`config.mk`:
```
export PLATFORM = ihp-sg13g2
export DESIGN_NAME = stream_mux_2x1
export DESIGN_NICKNAME = d
export VERILOG_FILES = /design/src/rtl/stream_mux_2x1.sv
export SDC_FILE = /design/constraint.sdc
export NUM_CORES = 1
export LEC_CHECK = 0
export BUFFER_PORTS_ARGS = -buffer_cell sg13g2_buf_2
export CAP_MARGIN = 40
export CORE_AREA = 22 22 85 88
export CTS_CLUSTER_DIAMETER = 100
export DETAILED_ROUTE_END_ITERATION = 10
export DIE_AREA = 0 0 107 110
export GPL_ROUTABILITY_DRIVEN = 0
export MAX_ROUTING_LAYER = Metal4
export PLACE_DENSITY_LB_ADDON = 0.2
export RECOVER_POWER = 100
export SLEW_MARGIN = 0
export SYNTH_ARGS = -nofsm -noshare
export SYNTH_HDL_FRONTEND = slang
export SYNTH_SLANG_ARGS = --single-unit
```
`constraint.sdc`:
```
create_clock -name clk -period 0.9 [get_ports clk]
set_input_delay 0.135 -clock clk [delete_from_list [all_inputs] [get_ports clk]]
set_output_delay 0.135 -clock clk [all_outputs]
set_load 0.01 [all_outputs]
```
`src/rtl/stream_mux_2x1.sv`:
```
// stream_mux_2x1: merges two valid/ready source channels onto one registered
// output channel. Sources are picked round-robin. Once a packet starts, the
// mux stays on that source until the word flagged last has been transferred.
// Each output word carries dout_sel, the index of the source it came from.
module stream_mux_2x1 #(
  parameter int WIDTH = 8
) (
  input  logic             clk,
  input  logic             rst_n,
  input  logic [WIDTH-1:0] din0,
  input  logic             din0_valid,
  input  logic             din0_last,
  output logic             din0_ready,
  input  logic [WIDTH-1:0] din1,
  input  logic             din1_valid,
  input  logic             din1_last,
  output logic             din1_ready,
  output logic [WIDTH-1:0] dout,
  output logic             dout_valid,
  output logic             dout_last,
  output logic             dout_sel,
  input  logic             dout_ready
);

  typedef enum logic [1:0] {
    IDLE  = 2'd0,
    LOCK0 = 2'd1,
    LOCK1 = 2'd2
  } state_t;

  state_t           state_q, state_d;
  logic             ptr_q, ptr_d;
  logic [WIDTH-1:0] dout_q, dout_d;
  logic             dout_valid_q, dout_valid_d;
  logic             dout_last_q, dout_last_d;
  logic             dout_sel_q, dout_sel_d;

  logic             grant_vld;
  logic             grant_idx;
  logic             can_load;
  logic             sel_valid;
  logic             sel_last;
  logic [WIDTH-1:0] sel_data;
  logic             xfer;

  // Arbitration: pick the granted source from the FSM state and the valids.
  always_comb begin
    grant_vld = 1'b0;
    grant_idx = 1'b0;
    unique case (state_q)
      IDLE: begin
        if (din0_valid && din1_valid) begin
          grant_vld = 1'b1;
          grant_idx = ptr_q;
        end else if (din0_valid) begin
          grant_vld = 1'b1;
          grant_idx = 1'b0;
        end else if (din1_valid) begin
          grant_vld = 1'b1;
          grant_idx = 1'b1;
        end
      end
      LOCK0: begin
        grant_vld = 1'b1;
        grant_idx = 1'b0;
      end
      LOCK1: begin
        grant_vld = 1'b1;
        grant_idx = 1'b1;
      end
      default: begin
        grant_vld = 1'b0;
        grant_idx = 1'b0;
      end
    endcase
  end

  // Readies and transfer detection for the granted channel.
  always_comb begin
    can_load   = !dout_valid_q || dout_ready;
    sel_valid  = grant_idx ? din1_valid : din0_valid;
    sel_last   = grant_idx ? din1_last  : din0_last;
    sel_data   = grant_idx ? din1       : din0;
    xfer       = can_load && grant_vld && sel_valid;
    din0_ready = can_load && grant_vld && !grant_idx && rst_n;
    din1_ready = can_load && grant_vld &&  grant_idx && rst_n;
  end

  // Next-state logic: load the output register, update the lock and the pointer.
  always_comb begin
    state_d      = state_q;
    ptr_d        = ptr_q;
    dout_d       = dout_q;
    dout_valid_d = dout_valid_q;
    dout_last_d  = dout_last_q;
    dout_sel_d   = dout_sel_q;
    if (xfer) begin
      dout_d       = sel_data;
      dout_last_d  = sel_last;
      dout_sel_d   = grant_idx;
      dout_valid_d = 1'b1;
      if (sel_last) begin
        state_d = IDLE;
        ptr_d   = ~grant_idx;
      end else begin
        state_d = grant_idx ? LOCK1 : LOCK0;
      end
    end else if (dout_ready) begin
      dout_valid_d = 1'b0;
    end
  end

  // State registers with asynchronous active-low reset.
  always_ff @(posedge clk or negedge rst_n) begin
    if (!rst_n) begin
      state_q      <= IDLE;
      ptr_q        <= 1'b0;
      dout_q       <= '0;
      dout_valid_q <= 1'b0;
      dout_last_q  <= 1'b0;
      dout_sel_q   <= 1'b0;
    end else begin
      state_q      <= state_d;
      ptr_q        <= ptr_d;
      dout_q       <= dout_d;
      dout_valid_q <= dout_valid_d;
      dout_last_q  <= dout_last_d;
      dout_sel_q   <= dout_sel_d;
    end
  end

  assign dout       = dout_q;
  assign dout_valid = dout_valid_q;
  assign dout_last  = dout_last_q;
  assign dout_sel   = dout_sel_q;

endmodule

```
**Yosys cells after proc, flatten, opt, wreduce, memory -nomap -nowiden**

Index checks and enable logic that the tools add are counted.

- Logic and storage cells: 37
- Input port bits: 23
- RAM bits: 0
- Flip-flop bits (word level): 14
- Output and inout bits: 13
- ROM bits: 0
- Memories: 0
- Latch bits: 0

- Muxes and demuxes: 14
- Eq/ne operators: 2
- Bitwise logic cells: 1
- Multipliers: 0
- Reduce and logical (&&, ||, !) cells: 14
- Order comparisons: 0
- Add/sub/neg operators: 0
- Div/mod/pow operators: 0
- Shifts and indexed selects: 0

Operators by type and width:

| kind | count |
|---|---|
| $mux 1 | 9 |
| $mux 8 | 1 |
| $logic_and 1x1->1 | 7 |
| $mux 2 | 2 |
| $pmux 1 s2 | 2 |
| $eq 2x1->1 const B | 1 |
| $eq 2x2->1 const B | 1 |
| $logic_not 1->1 | 2 |
| $logic_not 2->1 | 1 |
| $reduce_and 2->1 | 1 |
| $reduce_bool 2->1 | 1 |
| $reduce_or 2->1 | 1 |
| $logic_or 1x1->1 | 1 |
| $not 1->1 | 1 |

**Longest topological paths before layout**

Gate-level depths: netlist of the first run.

- Depth in word-level cells: 7
- Gate-level depth with buffers: 5

**Worst setup path before layout of the first run**

OpenSTA, ideal clock, no wires.

- Path kind: register to register
- From: register state_q[0]
- To: register dout_q[0] (netlist: dout[0])
- Data arrival time: 0.667 ns
- Buffers on the path: 1
- Cell stages (with the launch flop): 6
- Library setup time: 0.127 ns
- Slack: 0.106 ns
- Required time: 0.773 ns
- Cell sequence: dfrbpq_1 > nor2b_2 > o21ai_1 > buf_2 > a21oi_1 > a22oi_1

- Longest elaborated chain between the ends: 5

RTL lines:

| what | RTL line | text |
|---|---|---|
| from (decl) | 31 | `state_t state_q, state_d;` |
| from (signal assigned) | 123 | `state_q <= state_d;` |
| $eq 2x2->1 or $eq 2x1->1 (tied branches) | 50 | `unique case (state_q)` |
| $reduce_or 2->1 (no source line) | - |  |
| $pmux 1 s2 | 50 |  |
| $logic_and 1x1->1 (2 in series) | 84 | `xfer = can_load && grant_vld && sel_valid;` |
| to (signal assigned) | 125 | `dout_q <= dout_d;` |
| to (decl) | 33 | `logic [WIDTH-1:0] dout_q, dout_d;` |

Parallel ways exist; a longest one is shown, timed or not.
A chain may end at the register's enable or synchronous reset.

**Worst setup path in the final report of the first run**

- From: register state_q[0]
- To: output din1_ready

- Longest elaborated chain between the ends: 6

RTL lines:

| what | RTL line | text |
|---|---|---|
| $eq 2x2->1 or $eq 2x1->1 (tied branches) | 50 |  |
| $reduce_or 2->1 (no source line) | - |  |
| $pmux 1 s2 | 50 |  |
| $logic_and 1x1->1 | 86 | `din1_ready = can_load && grant_vld && grant_idx && rst_n;` |
| $logic_and 1x1->1 * (2 in series) | 86 |  |
| to (decl) | 17 | `output logic din1_ready,` |

Mark *: on every way between the ends. The rest lies on a longest branch, timed or not.

==> metrics.md, run 1 <==
| Metric | Value |
|---|---|
| Result of the run | `finished with violations` |
| Failing checks | `negative setup slack` |
| Final setup vio count | `13` |
| Final worst path period need | `958.7 ps` |
| Routed vias/inst | `between 5 and 6` |
| DR DRC count | `0` |
| Fmax | `about 1.0 GHz` |
| Dpl ws | `-39.69 ps` |
| Max incr delay on CP | `between 200 and 250 ps` |
| Vias in the first global route | `819` |
| Metal3 Wirelength | `between 1500 and 2000 um` |
| Post-synth top area share | `52.59%` |
| Initial antenna violation count | `0` |
| Core Region | `between 0.004 and 0.005 mm2` |
| Max-fanout violation count | `0` |
| Synthesized Nets | `roughly 110` |
| Ys Warns | `1` |
| Mapped Area | `between 0.001 and 0.0015 mm2` |
| Final worst setup slack | `-58.69 ps` |
| FF-to-FF setup slack | `-20 ps` |
| Clock share of power | `under 10%` |
| Peak VDD IR | `roughly 0.019 V` |
| FP Rows | `17` |
| Number of H-tree levels | `1` |
| CP required | `760 ps` |
| Ant diodes | `0` |
| Pin count of the biggest net entering global routing | `9` |
| Clock skew | `~1.1 ps` |
| Clock latency on the worst-skew pair | `~170 ps` |
| Logic pwr share | `42.4%` |
| Clock-pin slew on the worst setup and hold paths | `70 ps` |
| TritonCTS buffer count | `3` |
| Metal4 routed wirelength | `~14 um` |
| Worst rel slew slack | `a little over 90%` |
| Mean Syn Cell Area | `approximately 15 um2` |
| Final nets | `approximately 170` |
| DP HPWL | `~2800 um` |
| Pwr per Cell Area | `roughly 1400 mW/mm2` |
| Yosys cell types | `19` |
| Post-route ant nets | `0` |
| Flops & latches, synth | `14` |
| Worst hold path type | `primary input to flop` |
| Clock Path Buffers | `2` |
| Area growth syn-to-layout | `43.39%` |
| Crit start category | `flop` |
| Via count | `around 770` |
| GRT Resource Usage Total | `about 5.6%` |
| Fin crit share | `106.5%` |
| Top area cells in the synthesized netlist | `dfrbpq_1 (53%), a22oi_1 (8.3%), a21oi_1 (7.7%)` |
| Die height | `approximately 110 um` |
| Layout cell share with drive strength beyond 1 | `between 30 and 40%` |
| Leading cell type by number of instances after synthesis | `dfrbpq_1` |
| First-pass GRT wire length | `5184 um` |
| NetSw | `779.4 uW` |
| Internal power | `~1.9 mW` |
| Root Driver | `buf_2` |
| Highest Signal Layer | `Metal4` |
| Sequential area share after synthesis | `approximately 53%` |
| Die ar. | `~0.012 mm2` |
| Final hold vios | `0` |
| Metal2 Wirelength | `~1700 um` |
| Total grt overflow | `0` |
| Crit end category | `output port` |
| WS Path Type | `flop to output port` |
| Die Wd | `107 um` |
| DRT iter0 DRCs | `57` |
| Slew of the pin with the lowest slew margin | `~200 ps` |
| Number of detailed-route iterations in the first pass | `4` |
| Critical path arrival | `about 820 ps` |
| Routed WL per cell | `24.61 um` |
| PortBufs | `35` |
| Max_cap viols | `0` |
| Switching Fraction | `29.62%` |
| Final-report max-slew violation count | `0` |
| Synth cell count leaders | `dfrbpq_1 (14), nand2_1 (13), a21oi_1 (11), inv_1 (11), a22oi_1 (10)` |
| DRT Wirelength | `between 3000 and 4000 um` |
| Part of the power in registers | `50.6%` |
| I/O Pins | `36` |
| Clock Sinks | `14` |
| Syn Inst Count | `85` |
| CP max FO | `5` |
| Unrepaired setup endpoints after global routing | `true` |
| CTS tree | `done` |
| Critical-path top delay cell | `dfrbpq_2` |
| Tapcells | `0` |
| Area leader, netlist | `dfrbpq_1` |
| Starting Density | `about a third` |
| Pleak | `139.7 nW` |
| Critical-path cell list | `buf_1, nor2b_2, a21oi_2, buf_8, nor2_1, buf_2` |
| Power Total | `between 2 and 3 mW` |
| Main synth FF type | `dfrbpq_1` |
[area by class of cell]
cell class | count | area (um2)
clock buffers | 3 | 27.22
fillers | 281 | 2170
inverters | 11 | 59.88
multi-input cells | 56 | 564.3
flip-flops and latches | 14 | 691.3
repair buffers | 57 | 528.0
[power groups by stage]
stage / clock network, mW / registers, mW / logic, mW
2_1_floorplan: 0 / 1.38 / 0.448
3_3_place_gp: 0 / 1.34 / 0.956
3_5_place_dp: 0 / 1.35 / 0.968
4_1_cts: 0.189 / 1.34 / 1.03
5_1_grt: 0.210 / 1.35 / 1.24
6_report: 0.183 / 1.33 / 1.12
[timing repair]
item | 4_1_cts | 5_1_grt
resized for setup | 7 | 13
endpoints found under the hold margin | 0 | 0
setup endpoints to repair | 11 | 14
pin swaps | 3 | 8
hold buffers | 0 | 0
cloned | 0 | 0
setup buffers | 4 | 5
[flip-flops by register name, summed over array words and instances (netlist names)]
name,cells
dout,8
dout_last,1
dout_sel,1
dout_valid,1
ptr_q,1
state_q,2
[critical path: cells and delay by family (launching register included)]
kind / cells / cell delay (ps)
flip-flops: 1 / 220
AO/OA/AOI/OAI: 1 / 50
AND/OR/NAND/NOR: 2 / 120
buffers and inverters: 3 / 270
[routing by layer]
layer,global-route usage (%),vias up
Metal5,-,-
Metal1,-,412
Metal4,0,0
Metal3,7.357,6
Metal2,8.905,351
[layout by cell type (no fill, tap or decap)]
cell type  synthesis  routed
a22oi_1           10      10
and2_1             1       1
nor3_2             0       2
a21oi_1           11       9
buf_1              0      24
a21o_2             0       1
nand2b_1           2       2
dfrbpq_2           0       3
buf_4              0       2
nor2b_1            2       1
nand2b_2           1       1
a21o_1             2       1
or4_1              1       1
a21oi_2            0       2
nor2b_2            1       2
nand2_2            0       3
buf_2              4      31
buf_8              0       3
nand4_1            1       1
nand2_1           13      10
o21ai_1            4       4
dfrbpq_1          14      11
nand3_1            2       2
or2_1              1       1
inv_1             11      11
nor2_1             2       2
[path summary, 6_finish.rpt]
path                       depth (start not counted)                      to              startpoint
min in group asynchronous                          1     dout[6]$_DFFE_PN0P_                   rst_n
min                                                3     dout[3]$_DFFE_PN0P_                 din1[3]
max in group asynchronous                          2     dout[4]$_DFFE_PN0P_                   rst_n
min reg2reg                                        2     dout[7]$_DFFE_PN0P_     dout[7]$_DFFE_PN0P_
max                                                6              din1_ready  state_q[0]$_DFFE_PN0P_
max reg2reg                                        7  state_q[0]$_DFFE_PN0P_  state_q[0]$_DFFE_PN0P_
[cells by family (layout without fill, tap and decap cells)]
logic type | count (synthesis) | count (layout) | share of synthesized area, %
DFF | 14 | 14 | 52.59
AOI/OAI and AO/OA | 27 | 27 | 20.70
and+or+nand+nor | 29 | 29 | 19.34
buffers and inverters | 15 | 71 | 7.373
[metrics by stage]
step	hold slack, ps	cells	utilization (%)	instance area, um2	setup TNS [ps]
after floorplan	232.0	85	-	1305	0
after global placement	284.5	130	42.61	1722	-80.60
after detailed placement	294.3	130	42.61	1722	-208.6
after global routing	113.1	141	46.30	1871	-969.8
after CTS	115.9	136	44.36	1793	-121.0
final	118.7	141	46.30	1871	-293.9
Power figures use the tool's default switching activity.
==> run 2: changes to the inputs <==
Clock period 0.9 ns to 1.15 ns, I/O delays scaled along.
==> run 2 against run 1 <==
The run now ends clean; critical path depth down 2; hold slack better by 36 ps; sequential power down 23%; critical endpoint is now din0_ready; largest cell class unchanged; highest routed layer unchanged.
==> metrics.md, run 2 (synthesized netlist as in run 1, its figures left out) <==
| Metric | Value |
|---|---|
| Max-fanout violation count | `0` |
| Total grt overflow | `0` |
| Setup TNS | `0 ps` |
| Die Wd | `107 um` |
| Crit end category | `output port` |
| DRT iter0 DRCs | `35` |
| Routed vias/inst | `approximately 5.5` |
| Clock Path Buffers | `2` |
| Unrepaired setup endpoints after global routing | `false` |
| Post-route ant nets | `0` |
| Hold_sp | `din1[7]` |
| Layout cell share with drive strength beyond 1 | `around a fifth` |
| Clock-pin slew on the worst setup and hold paths | `approximately 80 ps` |
| Area growth syn-to-layout | `27.12%` |
| Final core utilization | `41.04%` |
| Result of the run | `complete, no violations` |
| Hold EP | `dout[7]$_DFFE_PN0P_` |
| Die height | `110 um` |
| CP required | `just under 1000 ps` |
| Final-report max-slew violation count | `0` |
| TritonCTS buffer count | `3` |
| Max FFs per register | `8` |
| Worst hold path type | `primary input to flop` |
| Critical-path top delay cell | `dfrbpq_1` |
| First-pass GRT wire length | `4896 um` |
| Reg-to-Reg Start | `state_q[0]$_DFFE_PN0P_` |
| WS Path Type | `flop to output port` |
| Max incr delay on CP | `260 ps` |
| CTS-repair resized insts | `0` |
| FF-to-FF setup slack | `110 ps` |
| Pleak | `approximately 150 nW` |
| Fin crit share | `between 90% and 100%` |
| Via count | `approximately 710` |
| CP max FO | `6` |
| Peak VDD IR | `between 0.006 and 0.007 V` |
| Pin count of the biggest net entering global routing | `9` |
| Clock skew | `roughly 2.6 ps` |
| Placed insts | `around 130` |
| Worst rel slew slack | `90.61%` |
| CTS hold repair buffers | `0` |
| Routed WL per cell | `around 24 um` |
| FP Rows | `17` |
| Number of detailed-route iterations in the first pass | `4` |
| Root Driver | `buf_2` |
| Footprint of the multi-input gates | `~520 um2` |
| Worst Hold Depth | `3` |
| CTS tree | `done` |
| Most frequent cells in the layout | `buf_2 (26), buf_1 (22), dfrbpq_1 (14)` |
| GRT Resource Usage Total | `between 5 and 6%` |
| Core Region | `around 0.004 mm2` |
| DR DRC count | `0` |
| Final hold vios | `0` |
| PortBufs | `35` |
| Clock Sinks | `14` |
| Final worst path period need | `around 1000 ps` |
| Initial antenna violation count | `0` |
| Crit start category | `flop` |
| Fill cell count | `approximately 280` |
| Critical R2R Capture | `dout_last$_DFFE_PN0P_` |
| Most common cell after layout, fill and taps aside | `buf_2` |
| DRT Wirelength | `about 3100 um` |
| Pwr per Cell Area | `roughly 1100 mW/mm2` |
| Ant diodes | `0` |
| Final setup vio count | `0` |
| Reg2reg path depth | `5` |
| Vias in the first global route | `approximately 790` |
| Number of H-tree levels | `1` |
| Final nets | `154` |
| Fmax | `roughly 0.95 GHz` |
| Final cell count without fillers | `129` |
| Tapcells | `0` |
| Setup bufs post-CTS | `0` |
| Max_cap viols | `0` |
| Starting Density | `approximately 32%` |
| DP HPWL | `between 2000 and 3000 um` |
| Register area | `685.8 um2` |
| Die ar. | `0.01177 mm2` |
| I/O Pins | `36` |
| Critical path arrival | `between 800 and 900 ps` |
| Critical-path cell list | `or4_1, nand4_1, nor2_1, buf_1` |
| Clock latency on the worst-skew pair | `170 ps` |
| Slew of the pin with the lowest slew margin | `between 200 and 250 ps` |
==> run 2: changes by cell type in the layout (fill, tap and decap cells not counted), moves of 3 or more <==
cell | previous run | this run
buf_2 | 31 | 26
dfrbpq_2 | 3 | 0
dfrbpq_1 | 11 | 14
nand2_2 | 3 | 0
nand2_1 | 10 | 13
buf_8 | 3 | 0
==> run 2: power breakdown <==
part	internal, mW	switching, mW
combinational	0.257	0.367
sequential	0.954	0.0801
clock	0.0527	0.0964
total	1.26	0.543
==> run 2: layer usage <==
| metal | up-vias | GRT usage (%) | wire [um] |
|---|---|---|---|
| Metal5 | - | - | 0 |
| Metal4 | 0 | 0 | 18 |
| Metal3 | 4 | 6.815 | 1604 |
| Metal2 | 313 | 8.783 | 1510 |
| Metal1 | 390 | - | - |
==> run 2: metrics by stage <==
| stage | total power, mW | area (um2) | hold slack (ps) | setup slack (ps) |
|---|---|---|---|---|
| after global placement | 1.727 | 1662 | 285.8 | 174.5 |
| after CTS | 1.887 | 1689 | 148.1 | 87.80 |
| after floorplan | 1.429 | 1305 | 269.5 | 356.0 |
| after detailed placement | 1.742 | 1662 | 290.4 | 127.9 |
| final | 1.806 | 1658 | 154.6 | 102.0 |
| after global routing | 1.925 | 1658 | 147.7 | 8.437 |
==> run 2: worst max-delay path by stage <==
stage	from	end	slack, ps	cells after the start
6_report	state_q[0]$_DFFE_PN0P_	din0_ready	100	4
5_1_grt	state_q[1]$_DFFE_PN0P_	din1_ready	8	4
4_1_cts	state_q[0]$_DFFE_PN0P_	din0_ready	90	4
3_5_place_dp	din1_valid	dout[6]$_DFFE_PN0P_	130	6
3_3_place_gp	din1_valid	dout[6]$_DFFE_PN0P_	170	6
2_1_floorplan	state_q[0]$_DFFE_PN0P_	dout[0]$_DFFE_PN0P_	360	5
==> run 2: worst max-delay path, delay by kind of cell (launching register included) <==
kind | cells | cell delay (ps)
AND/OR/NAND/NOR | 3 | 330
buffers and inverters | 1 | 100
flip-flops | 1 | 260
==> run 2: cell type report <==
cell class / count / share of cell area (%)
Timing Repair Buffer: 45 / 22.21
Multi-Input combinational cell: 56 / 31.18
Inverter: 11 / 3.611
Sequential cell: 14 / 41.36
Clock buffer: 3 / 1.641
==> run 3: changes to the inputs <==
Settings changed: PLACE_DENSITY_LB_ADDON 0.2 to unset.
==> run 3 against run 2 <==
Clock-buffer cell count did not move; critical endpoint unchanged; sequential power about the same; cell area fell by 0.44%; register-to-register slack about the same; highest routed layer unchanged; sequential share of layout area up 0.18 points; combinational power is essentially flat; total power up 0.42%; non-clock buffer count fell by 2; die area is the same; utilization down 0.18 points.
==> metrics.md, run 3 (synthesized netlist as in run 1, its figures left out) <==
| Metric | Value |
|---|---|
| Unrepaired setup endpoints after global routing | `false` |
| Clock-pin slew on the worst setup and hold paths | `roughly 80 ps` |
| Max-fanout violation count | `0` |
| Max_cap viols | `0` |
| Final hold vios | `0` |
| Routed vias/inst | `around 5.6` |
| Pwr per Cell Area | `approximately 1100 mW/mm2` |
| Clock Sinks | `14` |
| Worst rel slew slack | `between 80% and 90%` |
| Die ar. | `between 0.01 and 0.015 mm2` |
| Die height | `~110 um` |
| Ant diodes | `0` |
| Worst path bufs/invs | `1` |
| Post-DP Area | `0.001647 mm2` |
| Initial antenna violation count | `0` |
| Area growth syn-to-layout | `26.56%` |
| Max incr delay on CP | `about 270 ps` |
| DR DRC count | `0` |
| Vias in the first global route | `between 700 and 800` |
| Starting Density | `between 30 and 40%` |
| WS Path Type | `flop to output port` |
| Worst hold path type | `primary input to flop` |
| Placed insts | `between 100 and 150` |
| PortBufs | `35` |
| Tapcells | `0` |
| DRT iter0 DRCs | `between 60 and 70` |
| Critical-path top delay cell | `dfrbpq_1` |
| Max FFs per register | `8` |
| Critical-path cell list | `nor2b_2, a21o_1, nor2_1, buf_2` |
| CP max FO | `7` |
| Result of the run | `complete, no violations` |
| Final core utilization | `40.86%` |
| Final Cell Area | `between 0.0015 and 0.002 mm2` |
| I/O Pins | `36` |
| First-pass GRT wire length | `a little under 5000 um` |
| GRT Resource Usage Total | `5.289%` |
| Power Total | `1.814 mW` |
| Most frequent cells in the layout | `buf_2 (27), buf_1 (19), dfrbpq_1 (14)` |
| Clock skew | `slightly above 4 ps` |
| Fin crit share | `93.53%` |
| Clock Path Buffers | `2` |
| Final worst path period need | `~1100 ps` |
| Pin count of the biggest net entering global routing | `9` |
| DRT Wirelength | `3219 um` |
| TritonCTS buffer count | `3` |
| Number of detailed-route iterations in the first pass | `4` |
| FP Rows | `17` |
| Pleak | `between 150 and 200 nW` |
| Slew of the pin with the lowest slew margin | `about 250 ps` |
| Footprint of the multi-input gates | `522.5 um2` |
| Via count | `about 710` |
| Die Wd | `between 100 and 150 um` |
| Final-report max-slew violation count | `0` |
| Post-route ant nets | `0` |
| DP HPWL | `between 2000 and 3000 um` |
| Most common cell after layout, fill and taps aside | `buf_2` |
| Final nets | `roughly 150` |
| Register area | `a little under 700 um2` |
| Number of H-tree levels | `1` |
| Final cell count without fillers | `127` |
| Fmax | `0.9297 GHz` |
| Fill cell count | `~280` |
| Peak VDD IR | `between 0.01 and 0.015 V` |
| Setup bufs post-CTS | `0` |
| Root Driver | `buf_2` |
| Final setup vio count | `0` |
| Clock latency on the worst-skew pair | `around 170 ps` |
| Crit start category | `flop` |
| CP required | `approximately 980 ps` |
| Layout cell share with drive strength beyond 1 | `a little under a quarter` |
| Crit end category | `output port` |
| CP top delay family | `flip-flops` |
| Core Region | `between 0.004 and 0.005 mm2` |
| Total grt overflow | `0` |
| Critical path arrival | `around 900 ps` |
| Setup TNS | `0 ps` |
| CTS hold repair buffers | `0` |
| CTS tree | `done` |
| Routed WL per cell | `between 20 and 30 um` |
run 3: path summary, 6_finish.rpt:
check                                       startpoint                  end  slack [ps]  depth (start not counted)
worst min-delay path                           din1[1]  dout[1]$_DFFE_PN0P_         150                          3
min in group asynchronous                        rst_n    ptr_q$_DFFE_PN0P_         340                          1
worst max-delay path            state_q[0]$_DFFE_PN0P_           din0_ready          70                          4
worst max register to register  state_q[0]$_DFFE_PN0P_  dout[5]$_DFFE_PN0P_         120                          6
max in group asynchronous                        rst_n  dout[7]$_DFFE_PN0P_         490                          2
worst min register to register     dout[7]$_DFFE_PN0P_  dout[7]$_DFFE_PN0P_         310                          2
run 3: timing repair:
action                                 4_1_cts  5_1_grt
resized for setup                            0        1
endpoints found under the hold margin        0        0
setup endpoints to repair                    0        2
run 3: through the flow:
stage,hold slack [ps],worst slack (ps)
final,154.0,74.40
after global routing,142.9,3.267
after CTS,151.5,70.40
after detailed placement,288.7,113.2
after global placement,284.0,139.3
after floorplan,269.5,356.0
run 3: tightest hold or removal path: stages:
cell	delay (ps)
buf_2	60
nand2_1	30
a22oi_1	40
run 3: area by class of cell:
| class | instances | share of cell area, % |
|---|---|---|
| Sequential cell | 14 | 41.54 |
| Multi-Input combinational cell | 56 | 31.65 |
| Inverter | 11 | 3.626 |
| Timing Repair Buffer | 43 | 21.54 |
| Clock buffer | 3 | 1.648 |
run 3: routing by layer:
layer   share of wire [%]  GRT usage (%)  wire [um]  vias up
Metal2                 51          9.069       1638      321
Metal5                  0              -          0        -
Metal4               0.87              0         28        0
Metal3                 48          6.465       1552        4
Metal1                  -              -          -      384
run 3: where the power goes:
part           switching [mW]  total [mW]  internal, mW
sequential             0.0853        1.04         0.953
combinational           0.370       0.625         0.255
clock                  0.0972       0.150        0.0527
